**config.mk**
```make
export PLATFORM = ihp-sg13g2
export DESIGN_NAME = dht_multi_decoder
export DESIGN_NICKNAME = d
export VERILOG_FILES = /design/src/rtl/dht_multi_decoder.sv
export SDC_FILE = /design/constraint.sdc
export NUM_CORES = 1
export LEC_CHECK = 0
export ABC_AREA = 1
export BUFFER_PORTS_ARGS = -buffer_cell sg13g2_buf_2
export CORE_AREA = 24 24 240 286
export DETAILED_ROUTE_END_ITERATION = 10
export DIE_AREA = 0 0 264 310
export GPL_ROUTABILITY_DRIVEN = 0
export PLACE_DENSITY_LB_ADDON = 0.05
export SYNTH_ARGS = -nofsm -noshare
export SYNTH_HDL_FRONTEND = slang
export SYNTH_SLANG_ARGS = --single-unit
export TNS_END_PERCENT = 10
```
**constraint.sdc**
```tcl
create_clock -name clk -period 9.63 [get_ports clk]
set_input_delay 1.4445 -clock clk [delete_from_list [all_inputs] [get_ports clk]]
set_output_delay 1.4445 -clock clk [all_outputs]
set_load 0.005 [all_outputs]
```
**src/rtl/dht_multi_decoder.sv**
```systemverilog
// Multi-channel DHT11/DHT22 frame decoder.
// Verifies the 8-bit wrap-around checksum of each 40-bit frame. Converts the frame to tenths of
// %RH and signed tenths of degC, and keeps per-channel last-good values, saturating error
// counters and stale flags.
module dht_multi_decoder #(
  parameter int unsigned NCH          = 4,
  parameter int unsigned CHW          = 2,
  parameter int unsigned ERRW         = 8,
  parameter int unsigned STALE_CYCLES = 100000000
) (
  input  logic            clk,
  input  logic            rst,
  input  logic            in_valid,
  output logic            in_ready,
  input  logic [CHW-1:0]  in_ch,
  input  logic            in_mode,
  input  logic [39:0]     in_frame,
  output logic            out_valid,
  input  logic            out_ready,
  output logic [CHW-1:0]  out_ch,
  output logic            out_ok,
  output logic [15:0]     out_hum,
  output logic [15:0]     out_temp,
  output logic [ERRW-1:0] out_err_cnt,
  output logic [NCH-1:0]  stale
);

  localparam int unsigned     StaleW   = $clog2(STALE_CYCLES + 1);
  localparam logic [StaleW-1:0] StaleMax = StaleW'(STALE_CYCLES);
  localparam logic [ERRW-1:0] ErrMax   = '1;
  localparam logic [CHW:0]    NchLim   = (CHW + 1)'(NCH);

  typedef enum logic [1:0] {StIdle, StSum, StConv, StOut} state_t;

  state_t          state_q;
  logic [CHW-1:0]  ch_q;
  logic            mode_q;
  logic [39:0]     frame_q;
  logic            good_q;

  logic [15:0]       last_hum_q  [NCH];
  logic [15:0]       last_temp_q [NCH];
  logic [ERRW-1:0]   err_cnt_q   [NCH];
  logic [StaleW-1:0] stale_cnt_q [NCH];

  logic [7:0]      b0, b1, b2, b3, b4;
  logic [7:0]      sum;
  logic            ch_ok;
  logic [NCH-1:0]  ch_hit;
  logic [15:0]     sel_hum;
  logic [15:0]     sel_temp;
  logic [ERRW-1:0] sel_err;
  logic [ERRW-1:0] err_next;
  logic [7:0]      b1_clamp;
  logic [7:0]      b3_mag;
  logic [7:0]      b3_clamp;
  logic [15:0]     hum_conv;
  logic [15:0]     temp_mag;
  logic            temp_neg;
  logic [15:0]     temp_conv;
  logic [NCH-1:0]  stale_clr;

  // Split the captured frame and compute checksum and channel range.
  always_comb begin
    {b0, b1, b2, b3, b4} = frame_q;
    sum   = b0 + b1 + b2 + b3;
    ch_ok = {1'b0, ch_q} < NchLim;
  end

  // Decode the captured channel and mux out its stored state.
  always_comb begin
    ch_hit   = '0;
    sel_hum  = '0;
    sel_temp = '0;
    sel_err  = '0;
    for (int i = 0; i < NCH; i++) begin
      if (ch_q == CHW'(i)) begin
        ch_hit[i] = 1'b1;
        sel_hum   = last_hum_q[i];
        sel_temp  = last_temp_q[i];
        sel_err   = err_cnt_q[i];
      end
    end
    err_next = (sel_err == ErrMax) ? sel_err : sel_err + ERRW'(1);
  end

  // Convert DHT11 or DHT22 byte layout to tenths of %RH and signed tenths of degC.
  always_comb begin
    b1_clamp = (b1 > 8'd9) ? 8'd9 : b1;
    b3_mag   = {1'b0, b3[6:0]};
    b3_clamp = (b3_mag > 8'd9) ? 8'd9 : b3_mag;
    if (mode_q) begin
      hum_conv = {b0, b1};
      temp_mag = {1'b0, b2[6:0], b3};
      temp_neg = b2[7];
    end else begin
      hum_conv = ({8'h00, b0} * 16'd10) + {8'h00, b1_clamp};
      temp_mag = ({8'h00, b2} * 16'd10) + {8'h00, b3_clamp};
      temp_neg = b3[7];
    end
    temp_conv = temp_neg ? (16'd0 - temp_mag) : temp_mag;
  end

  // Frame FSM with registered handshake signals, result fields and per-channel state.
  always_ff @(posedge clk or posedge rst) begin
    if (rst) begin
      state_q     <= StIdle;
      ch_q        <= '0;
      mode_q      <= 1'b0;
      frame_q     <= '0;
      good_q      <= 1'b0;
      in_ready    <= 1'b1;
      out_valid   <= 1'b0;
      out_ch      <= '0;
      out_ok      <= 1'b0;
      out_hum     <= '0;
      out_temp    <= '0;
      out_err_cnt <= '0;
      for (int i = 0; i < NCH; i++) begin
        last_hum_q[i]  <= '0;
        last_temp_q[i] <= '0;
        err_cnt_q[i]   <= '0;
      end
    end else begin
      unique case (state_q)
        StIdle: begin
          if (in_valid) begin
            ch_q     <= in_ch;
            mode_q   <= in_mode;
            frame_q  <= in_frame;
            in_ready <= 1'b0;
            state_q  <= StSum;
          end
        end
        StSum: begin
          // An all-zero frame reads as a correct checksum but means the line is dead.
          good_q  <= (sum == b4) && (frame_q != 40'd0) && ch_ok;
          state_q <= StConv;
        end
        StConv: begin
          out_ch    <= ch_q;
          out_ok    <= good_q;
          out_valid <= 1'b1;
          state_q   <= StOut;
          if (good_q) begin
            out_hum     <= hum_conv;
            out_temp    <= temp_conv;
            out_err_cnt <= sel_err;
            for (int i = 0; i < NCH; i++) begin
              if (ch_hit[i]) begin
                last_hum_q[i]  <= hum_conv;
                last_temp_q[i] <= temp_conv;
              end
            end
          end else if (ch_ok) begin
            out_hum     <= sel_hum;
            out_temp    <= sel_temp;
            out_err_cnt <= err_next;
            for (int i = 0; i < NCH; i++) begin
              if (ch_hit[i]) begin
                err_cnt_q[i] <= err_next;
              end
            end
          end else begin
            // Out-of-range channel: report nothing and leave every channel untouched.
            out_hum     <= '0;
            out_temp    <= '0;
            out_err_cnt <= '0;
          end
        end
        StOut: begin
          if (out_ready) begin
            out_valid <= 1'b0;
            in_ready  <= 1'b1;
            state_q   <= StIdle;
          end
        end
        default: begin
          state_q <= StIdle;
        end
      endcase
    end
  end

  // A good frame clears its channel's stale timer on the same edge as the last-good update.
  always_comb begin
    for (int i = 0; i < NCH; i++) begin
      stale_clr[i] = (state_q == StConv) && good_q && ch_hit[i];
    end
  end

  // Free-running saturating stale timers; a clear wins over the increment.
  always_ff @(posedge clk or posedge rst) begin
    if (rst) begin
      for (int i = 0; i < NCH; i++) begin
        stale_cnt_q[i] <= StaleMax;
      end
    end else begin
      for (int i = 0; i < NCH; i++) begin
        if (stale_clr[i]) begin
          stale_cnt_q[i] <= '0;
        end else if (stale_cnt_q[i] != StaleMax) begin
          stale_cnt_q[i] <= stale_cnt_q[i] + StaleW'(1);
        end
      end
    end
  end

  // Stale flag is set while the timer sits at its saturation value.
  always_comb begin
    for (int i = 0; i < NCH; i++) begin
      stale[i] = (stale_cnt_q[i] == StaleMax);
    end
  end

endmodule

```
## Word-level counts from Yosys, hierarchy flattened

Cells that the tools add are included.

| storage, ports and cells | value |
|---|---|
| register bits | 359 |
| input port bits | 47 |

| cells by class | value |
|---|---|
| add/sub/neg operators | 11 |
| $mul | 2 |
| order comparisons | 2 |
| equal/unequal tests | 18 |
| muxes and demuxes | 42 |
| bitwise operators | 1 |
| reduce and logical (&&, ||, !) cells | 27 |

Operator list:

| operator | number |
|---|---|
| $mux 27 | 8 |
| $mux 16 | 12 |
| $add 27x1->27 const B | 4 |
| $eq 27x27->1 const B | 4 |
| $ne 27x27->1 const B | 4 |
| $mux 8 | 7 |
| $reduce_bool 40->1 | 1 |
| $reduce_and 3->1 | 9 |
| $add 8x8->8 | 3 |
| $mul 8x3->11 const B | 2 |
| $sub 1x16->16 const A | 1 |
| $mux 15 | 1 |
| $add 12x7->13 | 1 |
| $add 12x8->13 | 1 |
| $reduce_bool 2->1 | 6 |
| $add 8x1->8 const B | 1 |
| $eq 2x2->1 const B | 4 |
| $eq 8x8->1 | 1 |
| $eq 8x8->1 const B | 1 |
| $gt 8x4->1 const B | 1 |
| $mux 1 | 8 |
| $pmux 2 s4 | 1 |
| $gt 7x4->1 const B | 1 |
| $mux 7 | 1 |
| 8 further kinds | 20 |

## Depth between registers and ports, before layout

Gate-level depths: netlist of run 1.

| logic depth | value |
|---|---|
| word-level depth | 8 |
| gate-level depth with buffers | 27 |
| depth with buffers taken out | 27 |

## Worst setup path before layout of run 1

No wires, ideal clock.

| path | value |
|---|---|
| path kind | register -> output |
| start | reg stale_cnt_q[92] (netlist bit) |
| end | out stale[0] |
| arrival | 0.681 ns |
| data required time | 8.186 ns |
| slack | 7.505 ns |
| stages on the path, launching flop included | 6 |
| path buffers | 0 |
| cell sequence | dfrbpq_1 -> inv_1 -> nand4_1 -> nor3_1 -> nand4_1 -> nor4_1 |

| between the ends | value |
|---|---|
| longest elaborated chain between the ends | 1 |

RTL lines:

| item | line | RTL |
|---|---|---|
| start: declaration | 44 | `logic [StaleW-1:0] stale_cnt_q [NCH];` |
| start signal: indexed assignment | 196 | `stale_cnt_q[i] <= StaleMax;` |
| start signal: indexed assignment | 203 | `stale_cnt_q[i] <= stale_cnt_q[i] + StaleW'(1);` |
| $eq 27x27->1 | 212 | `stale[i] = (stale_cnt_q[i] == StaleMax);` |
| end: declaration | 25 | `output logic [NCH-1:0] stale` |

Every way passes these cells.

==> results.yml, run 1 <==
run_status:
  run_status: "finished, final reports clean"
floorplan:
  die_area_mm2: 0.0818
  num_tap_cells: 0
  core_area_mm2: 0.0555
  die_w_um: 264
  io_pins: 96
  die_h_um: 310
  initial_core_util_pct: 60.6
  rows: 68
final_layout:
  final_layout_size_suffix_gt1_share_pct: 10.2
  n_antenna_cell: 0
  fin_nets: 2348
  final_cells: 2303
  area_delta_synth_final_pct: 8.28
  stdcell_area_mm2: 0.0364
worst_setup_path:
  critical_path_class: "in -> async"
  cp_max_fo: 8
  startpoint_type: "input pin"
  cp.arrival_ps: 3230
  crit_required_ps: 9790
  r2r_start: "state_q[0]"
  startpoint: "rst"
  endpoint_kind: "asynchronous set/reset pin"
synth:
  seq_area_frac_synth_pct: 52.3
  synthMuxAreaShare_pct: 2.22
  synthSimpleGateAreaFrac_pct: 22.3
  post_synth_num_cell_types: 37
  synth_comb_area_leader: "simple AND/OR/NAND/NOR gates"
  synth_nets: 2182
  ys_warn_count: 1
  avgSynthCellArea_um2: 15.8
  syn_inst: 2135
  synth_top_area_share_pct: 52.3
  synth-seq-cells: 359
  netlist_area_mm2: 0.0336
  synth-main-ff-cell: "dfrbpq_1"
  synth-xor-area-share_pct: 3.41
  synth-compound-area-share_pct: 11.4
  synth_most_common_cell: "nand2_1"
  synth_area_leaders: "dfrbpq_1, nand2_1, o21ai_1"
  yosys-top-cells-count: "nand2_1, dfrbpq_1, o21ai_1"
  synth_top_area_cell: "dfrbpq_1"
place:
  io_buffer_count: 95
  placed_cells: 2245
  dp_hpwl_um: 47100
  placed_area_mm2: 0.0340
  pre_cts_ws_ps: 6200
global_route:
  antenna_found_initial: 0
  grt_pass1_wl_um: 97400
  grt_use_total_pct: 9.79
  grt_max_degree: 9
  overflow: 0
  grt_pass1_vias: 14900
timing:
  finClkSkew_ps: 17.5
  worst_pin_slew_ps: 511
  clock.fmax_mhz: 325
  finalMaxSlewViolations: 0
  maxSlewHeadroom_pct: 79.6
  layout_setup_ws_ps: 6560
  finalCritPeriodShare_pct: 31.9
  grt_setup_unrepaired: "false"
  holdWs_ps: 278
  period_needed_ps: 3070
  tns_ps: 0
  final_hold_viol_count: 0
  setup-violations-final: 0
  drv_fanout: 0
worst_hold_path:
  min_from: "stale_cnt_q[81]"
  min_path_type: "reg -> reg"
drt:
  drtPass1Iterations: 4
  drc_errors: 0
  ant_nets: 0
  routed_wl_um: 61500
  routed-wl-metal4_um: 1730
  num_vias: 14800
  drtIter0Drc: 798
  wl_per_cell_um: 26.7
  routed_via_density: 6.42
  metal3RoutedLength_um: 27800
  wl_metal2_um: 31900
power_and_ir_drop:
  powerDensity_mw_per_mm2: 166
  ir_drop_v: 0.00887
  leakage_nw: 1400
cts:
  clockBufferDepth: 3
  cts_resized: 0
  cts.hold.buffers_added: 0
  clkSinkCount: 359
  post-cts-setup-buffers: 0
  h-tree-depth: 3
  clk_latency_ps: 340
  cts_buffers: 54
  root_buffer: "buf_8"
  path_clk_slew_ps: 20
  cts_tree: "done"
job:
  drv_cap: 0
==> kinds of logic after synthesis <==
group           after synthesis
simple gates                905
compound gates              396
flops                       359
buf+inv                     355
xor+xnor                     79
mux                          41
==> path summary, 6_finish.rpt <==
path	depth (start not counted)	slack [ps]	end
min	1	280	stale_cnt_q[81]
max reg2reg	13	6840	last_temp_q[51]
max	9	6560	out_temp[1]
max in group clk	13	6840	last_temp_q[51]
min in group asynchronous	2	1530	last_hum_q[16]
min reg2reg	1	280	stale_cnt_q[81]
==> layer usage <==
metal | track usage (%) | part of all wire [%] | up-vias
Metal1 | - | - | 7656
Metal2 | 23.8 | 52 | 6840
Metal5 | 0 | 0 | -
Metal4 | 0.114 | 2.8 | 0
Metal3 | 15.9 | 45 | 281
==> cell usage in the layout, fill, tap and decap left out, types with 2 or more instances in the layout <==
cell	netlist	final
inv_4	2	2
nor2_1	189	189
buf_16	3	48
and2_1	13	13
and3_1	5	5
nor2b_1	19	19
o21ai_1	195	195
nor3_1	82	82
nand3_1	91	91
mux2_1	40	40
nand2b_1	29	29
buf_8	23	9
nand3b_1	8	8
xnor2_1	59	59
nand2_1	361	361
a21oi_2	8	8
nand4_1	18	18
dfrbpq_1	359	359
inv_1	185	186
nor2_2	19	19
xor2_1	20	20
nor4_1	28	28
a221oi_1	3	3
nor2b_2	6	6
buf_1	109	170
buf_2	10	95
a22oi_1	98	98
a21oi_1	90	90
nor3_2	3	3
nand2_2	30	30
or2_1	2	2
inv_2	13	13
a21o_1	2	2
==> sequential cells by signal, summed over array words and instances, names as in the netlist <==
register	cells
stale_cnt_q	108
mode_q	1
in_ready	1
out_ch	2
err_cnt_q	32
out_temp	16
last_hum_q	64
last_temp_q	64
out_hum	16
good_q	1
ch_q	2
out_err_cnt	8
out_ok	1
out_valid	1
state_q	2
frame_q	40
==> worst max-delay path, cell delays in order <==
cell and delay [ps]:
buf_2 60, inv_1 180, buf_1 250, buf_1 270
buf_1 190, buf_1 180, buf_1 210, buf_1 200
buf_1 240
==> per-stage QoR <==
step	power, mW	utilization [%]
floorplan	4.44	-
global placement	4.79	61.3
detailed placement	4.84	61.3
CTS	6.06	65.6
global route	6.38	65.6
finish	6.05	65.6
==> report_power, final <==
group,total [mW],internal (mW),switching (mW)
Clock,1.21,0.789,0.420
Sequential,2.88,2.65,0.228
Combinational,1.97,0.762,1.20
==> final cells by class <==
cell class,count,area (um2)
Fill cell,2761,19100
Clock inverter,1,5.44
Multi-Input combinational cell,1421,13200
Timing Repair Buffer,265,2100
Sequential cell,359,17600
Clock buffer,57,2390
Inverter,200,1120
Power figures use the tool's default switching activity.
==> inputs of run 2 (changes only) <==
Settings changed: CORE_AREA 24 24 240 286 to 24 24 251 299, DIE_AREA 0 0 264 310 to 0 0 275 323.
Clock period 9.63 ns to 2.5 ns, I/O delays scaled along.
==> run 2 against run 1 <==
- final cell count is 1.1% higher
- clock power grew to 3.9 times the previous value
- combinational power rose to 3.8 times the previous value
- sequential share of layout area shrank 0.29 points
- final area grew 0.61%
- total power rose to 3.8 times the previous value
- non-clock buffer count increased by 25
- via count rose by 0.12%
- first-iteration DRC count rose by 0.38%
- count of clock-buffer cells in the layout unchanged
- register-to-register slack got worse by 6700 ps
- largest cell class unchanged
- highest routed layer is now Metal5
==> results.yml, run 2 (synthesis results as in run 1) <==
drt:
  ant_nets: 0
  drtIter0Drc: 801
  routed_via_density: 6.35
  drc_errors: 0
  num_vias: 14800
  drtPass1Iterations: 5
  routed_wl_um: 62600
  wl_per_cell_um: 26.9
worst_setup_path:
  critical_path.max_stage_delay_ps: 180
  ff2ff_path_depth: 18
  crit_chain: "inv_1, nand4_1, nor2_2, inv_1, nor3_1, nor2b_2, inv_1, o21ai_1, nand2_2, nor2_2, and2_1, and2_1, nand2_2, nor2_2, nand2b_1, nand3_1, o21ai_1, o21ai_1"
  crit_cells: 18
  critical_path_class: "reg -> reg"
  startpoint: "frame_q[28]"
  r2r_start: "frame_q[28]"
  startpoint_type: "register"
  endpoint_kind: "register"
  crit_buf_inv: 3
  crit_family: "simple AND/OR/NAND/NOR gates"
  cp_max_fo: 5
  crit_required_ps: 2690
  cp.arrival_ps: 2500
  cp_slowest_cell: "nand4_1"
power_and_ir_drop:
  p_total_mw: 23.2
  power_frac_seq_pct: 47.7
  ir_drop_v: 0.0166
  leakage_nw: 1770
  pwr-share-clk_pct: 20.1
  comb_power_share_pct: 32.2
  powerDensity_mw_per_mm2: 634
  swShare_pct: 30.3
  power_switching_mw: 7.05
  p_int_mw: 16.2
cts:
  cts_buffers: 54
  clockBufferDepth: 3
  clkSinkCount: 359
  root_buffer: "buf_8"
  clk_latency_ps: 330
  path_clk_slew_ps: 30
  cts_tree: "done"
  h-tree-depth: 3
final_layout:
  n_antenna_cell: 0
  area_delta_synth_final_pct: 8.94
  fin_nets: 2373
  largest_reg_flops: 108
  final_layout_size_suffix_gt1_share_pct: 10.6
  top_regs: "stale_cnt_q (108), last_hum_q (64), last_temp_q (64)"
  layout_common_cells: "nand2_1, dfrbpq_1, o21ai_1"
  final_core_util_pct: 59.4
  layout_commonest_cell: "nand2_1"
  regMostFlops: "stale_cnt_q"
timing:
  worst_pin_slew_ps: 407
  finalCritPeriodShare_pct: 92.4
  finClkSkew_ps: 11.8
  final_hold_viol_count: 0
  maxSlewHeadroom_pct: 83.8
  clock.fmax_mhz: 433
  drv_fanout: 0
  finalMaxSlewViolations: 0
  period_needed_ps: 2310
  setup-violations-final: 0
global_route:
  grt_max_degree: 9
  grt_pass1_vias: 15000
  grt_use_total_pct: 9.20
  overflow: 0
  antenna_found_initial: 0
  grt_pass1_wl_um: 98600
floorplan:
  io_pins: 96
  rows: 72
  die_w_um: 275
  initial_core_util_pct: 54.5
  num_tap_cells: 0
  die_h_um: 323
  core_area_mm2: 0.0617
  die_area_mm2: 0.0888
place:
  dp_hpwl_um: 48500
  io_buffer_count: 95
worst_hold_path:
  hold_depth: 3
  min_from: "in_frame[14]"
  min_path_type: "in -> reg"
run_status:
  run_status: "finished, final reports clean"
job:
  drv_cap: 0
-- run 2: cell count changes in the layout (fill, tap and decap cells not counted) --
cell / change
buf_2: +5
buf_4: +3
inv_1: -1
dfrbpq_2: +1
buf_1: +17
nand2_2: +1
dfrbpq_1: -1
inv_4: +1
nand2_1: -1
-- run 2: worst paths after layout --
| path | end | slack, ps |
|---|---|---|
| worst max-delay path | out_hum[10] | 190 |
| worst min-delay path | frame_q[14] | 220 |
| worst max register to register | out_hum[10] | 190 |
| worst min register to register | stale_cnt_q[27] | 280 |
| max in group asynchronous | stale_cnt_q[91] | 1380 |
| min in group asynchronous | last_temp_q[32] | 420 |
-- run 2: area by class of cell --
class,instances,area [um2]
Fill cell,3256,25000
Sequential cell,359,17600
Inverter,200,1130
Clock buffer,57,2390
Multi-Input combinational cell,1421,13200
Clock inverter,1,5.44
Timing Repair Buffer,290,2310
-- run 2: layer usage --
metal | share of wire (%) | GRT usage, % | vias up | wire, um
Metal3 | 45 | 14.7 | 262 | 28200
Metal5 | 0.043 | 0 | - | 27
Metal1 | - | - | 7720 | -
Metal2 | 52 | 22.9 | 6808 | 32500
Metal4 | 2.9 | 0.0536 | 4 | 1830
-- run 2: power groups by stage --
stage          Clock [mW]  Sequential, mW  Combinational (mW)
2_1_floorplan           0            10.7                6.23
3_3_place_gp            0            11.1                7.42
3_5_place_dp            0            11.2                7.51
4_1_cts              4.72            11.1                7.54
5_1_grt              4.94            11.2                8.43
6_report             4.67            11.1                7.48
-- run 2: metrics by stage --
step                instance area (um2)  TNS [ps]  std cells  hold slack, ps  setup WS, ps
finish                            36600         0       2328             219           189
detailed placement                34200         0       2268             268           179
floorplan                         33600         0       2135             251           361
global placement                  34200         0       2268             262           239
CTS                               36600         0       2326             185           164
global route                      36600     -4.39       2328             176         -4.39
-- run 2: timing repair --
action / in CTS / in global routing
hold buffers: 0 / 0
endpoints found under the setup margin: 0 / 12
setup buffers: 0 / 2
resized for setup: 0 / 2
-- run 2: tightest hold or removal path, stage by stage --
cell     delay [ps]
buf_2            50
nor2_1           30
a21oi_1          30
==> inputs of run 3 (changes only) <==
Settings changed: ABC_AREA 1 to default, CORE_AREA 24 24 251 299 to 24 24 257 307, DIE_AREA 0 0 275 323 to 0 0 281 331, GPL_TIMING_DRIVEN from default to 0.
==> run 3 against run 2 <==
- synthesized cell count decreased by 3.0%
- global-route usage increased by 1.4 points
- non-clock buffer count increased by 251
- first-iteration DRC count increased by 33%
- final cell count increased by 4.0%
- worst setup slack got worse by 90 ps
- combinational power increased by 48%
- final area increased by 11%
- largest power group is now combinational cells
- highest routed layer is now Metal4
==> results.yml, run 3 <==
job:
  drv_cap: 0
timing:
  worst_pin_slew_ps: 506
  period_needed_ps: 2400
  finalCritPeriodShare_pct: 96.1
  finalMaxSlewViolations: 0
  grt_setup_unrepaired: "true"
  layout_setup_ws_ps: 98.7
  setup-violations-final: 0
  final_hold_viol_count: 0
  drv_fanout: 0
  clock.fmax_mhz: 416
  finClkSkew_ps: 7.49
  maxSlewHeadroom_pct: 79.8
final_layout:
  fin_nets: 2465
  largest_reg_flops: 108
  final_layout_size_suffix_gt1_share_pct: 10.5
  layout_commonest_cell: "buf_1"
  top_regs: "stale_cnt_q (108), last_hum_q (64), last_temp_q (64)"
  n_antenna_cell: 0
  layout_common_cells: "buf_1, dfrbpq_1, nand2_1"
  final_cells: 2420
  area_delta_synth_final_pct: 14.3
  regMostFlops: "stale_cnt_q"
drt:
  wl_metal2_um: 41300
  drc_errors: 0
  routed_wl_um: 77200
  routed-wl-metal4_um: 3680
  routed_via_density: 6.67
  num_vias: 16100
  metal3RoutedLength_um: 32300
  drtPass1Iterations: 5
  wl_per_cell_um: 31.9
  drtIter0Drc: 1068
  ant_nets: 0
synth:
  post_synth_num_cell_types: 36
  netlist_area_mm2: 0.0355
  synth-main-ff-cell: "dfrbpq_1"
  synth-seq-cells: 359
  ys_warn_count: 1
  synth_area_leaders: "dfrbpq_1, o21ai_1, nand2_1"
  avgSynthCellArea_um2: 17.1
  syn_inst: 2070
  synth_top_area_cell: "dfrbpq_1"
  synth_nets: 2117
  synth_most_common_cell: "dfrbpq_1"
  yosys-top-cells-count: "dfrbpq_1, nand2_1, o21ai_1"
  seq_area_frac_synth_pct: 49.6
  synth_top_area_share_pct: 49.6
cts:
  clockBufferDepth: 3
  path_clk_slew_ps: 30
  h-tree-depth: 3
  cts.hold.buffers_added: 0
  cts_tree: "done"
  clk_latency_ps: 280
  cts_buffers: 54
  clkSinkCount: 359
  root_buffer: "buf_16"
floorplan:
  die_h_um: 331
  num_tap_cells: 0
  core_area_mm2: 0.0651
  initial_core_util_pct: 54.5
  die_area_mm2: 0.0930
  die_w_um: 281
  io_pins: 96
  rows: 74
global_route:
  grt_pass1_vias: 16100
  antenna_found_initial: 1
  overflow: 0
  grt_pass1_wl_um: 116000
  gr-usage-metal4_pct: 0.593
  grt_max_degree: 9
  grt_use_total_pct: 10.6
  grt.metal3_usage_pct: 15.7
  grtUsagemetal2_pct: 27.7
  busiest_layer: "Metal2"
power_and_ir_drop:
  p_total_mw: 26.8
  ir_drop_v: 0.0156
  powerDensity_mw_per_mm2: 659
  leakage_nw: 1780
worst_setup_path:
  crit_chain: "buf_16, buf_2, nor4_2, buf_2, nand4_1, a21oi_2, nor2_2, or4_1, buf_4, nor4_2, and4_1, buf_8, a21oi_1, xnor2_1, buf_8, mux2_1"
  startpoint_type: "register"
  endpoint_kind: "register"
  crit_required_ps: 2650
  critical_path_class: "reg -> reg"
  cp_slowest_cell: "and4_1"
  critical_path.max_stage_delay_ps: 220
  cp_max_fo: 8
  cp.arrival_ps: 2550
run_status:
  run_status: "finished, final reports clean"
place:
  io_buffer_count: 95
  pre_cts_ws_ps: -511
  placed_cells: 2343
  dp_hpwl_um: 60200
worst_hold_path:
  min_path_type: "in -> reg"
run 3: changes by cell type after synthesis, moves of 36 or more:
| cell | change |
|---|---|
| inv_1 | -150 |
| nand2_1 | -110 |
| buf_1 | +87 |
| a22oi_1 | -73 |
| mux2_1 | +53 |
| mux4_1 | +40 |
| nor3_1 | -37 |
| and2_1 | +36 |
run 3: power by group:
group	switching (mW)	internal [mW]	total (mW)
logic	6.24	4.86	11.1
clock network	1.70	3.31	5.02
registers	0.515	10.1	10.6
total	8.46	18.3	26.8
run 3: cell type report:
class,instances,area [um2]
Fill cell,3304,24500
Sequential cell,359,17600
Multi-Input combinational cell,1427,15700
Clock buffer,57,2590
Timing Repair Buffer,293,2440
Buffer,248,2100
Inverter,35,196
Clock inverter,1,5.44
run 3: cell families after synthesis:
| group | synth area share [%] |
|---|---|
| and+or+nand+nor | 18.5 |
| AOI/OAI and AO/OA | 10.6 |
| DFF | 49.6 |
| buffers and inverters | 6.44 |
| xor gates and xnor gates | 5.85 |
| muxes | 9.05 |
run 3: critical path: cells and delay by family, from the launching register on:
family                 cells  cell delay (ps)
multiplexers               1              110
XOR/XNOR                   1              120
flip-flops                 1              200
buffers and inverters      6              630
AO/OA/AOI/OAI              2              180
AND/OR/NAND/NOR            6             1040
run 3: stage by stage:
step	util [%]	TNS (ps)	instance area, um2	hold WS (ps)
6_report	62.3	0	40600	255
3_5_place_dp	57.8	-15950	37700	275
2_1_floorplan	-	0	35500	262
4_1_cts	62.0	0	40400	206
3_3_place_gp	55.8	-121840	36400	271
5_1_grt	62.3	-82.0	40600	215
run 3: what timing repair did:
item                       4_1_cts  5_1_grt
gates resized for setup         14       21
gates cloned                     0        0
setup endpoints to repair       69       67
pin swaps                        6       19
setup buffers                    5       15
hold endpoints to repair         0        0
run 3: final timing paths:
check / start / to / slack, ps / cells past startpoint
worst max-delay path: frame_q[14] / last_temp_q[59] / 100 / 16
worst min-delay path: in_frame[37] / frame_q[37] / 250 / 3
worst max register to register: frame_q[14] / last_temp_q[59] / 100 / 16
worst min register to register: out_temp[1] / out_temp[1] / 280 / 2
max in group asynchronous: rst / out_temp[7] / 950 / 7
min in group asynchronous: rst / last_hum_q[59] / 710 / 4
run 3: per-layer routing:
| layer | part of all wire (%) | vias up |
|---|---|---|
| Metal1 | - | 8085 |
| Metal2 | 53 | 7587 |
| Metal3 | 42 | 469 |
| Metal4 | 4.8 | 0 |
| Metal5 | 0 | - |
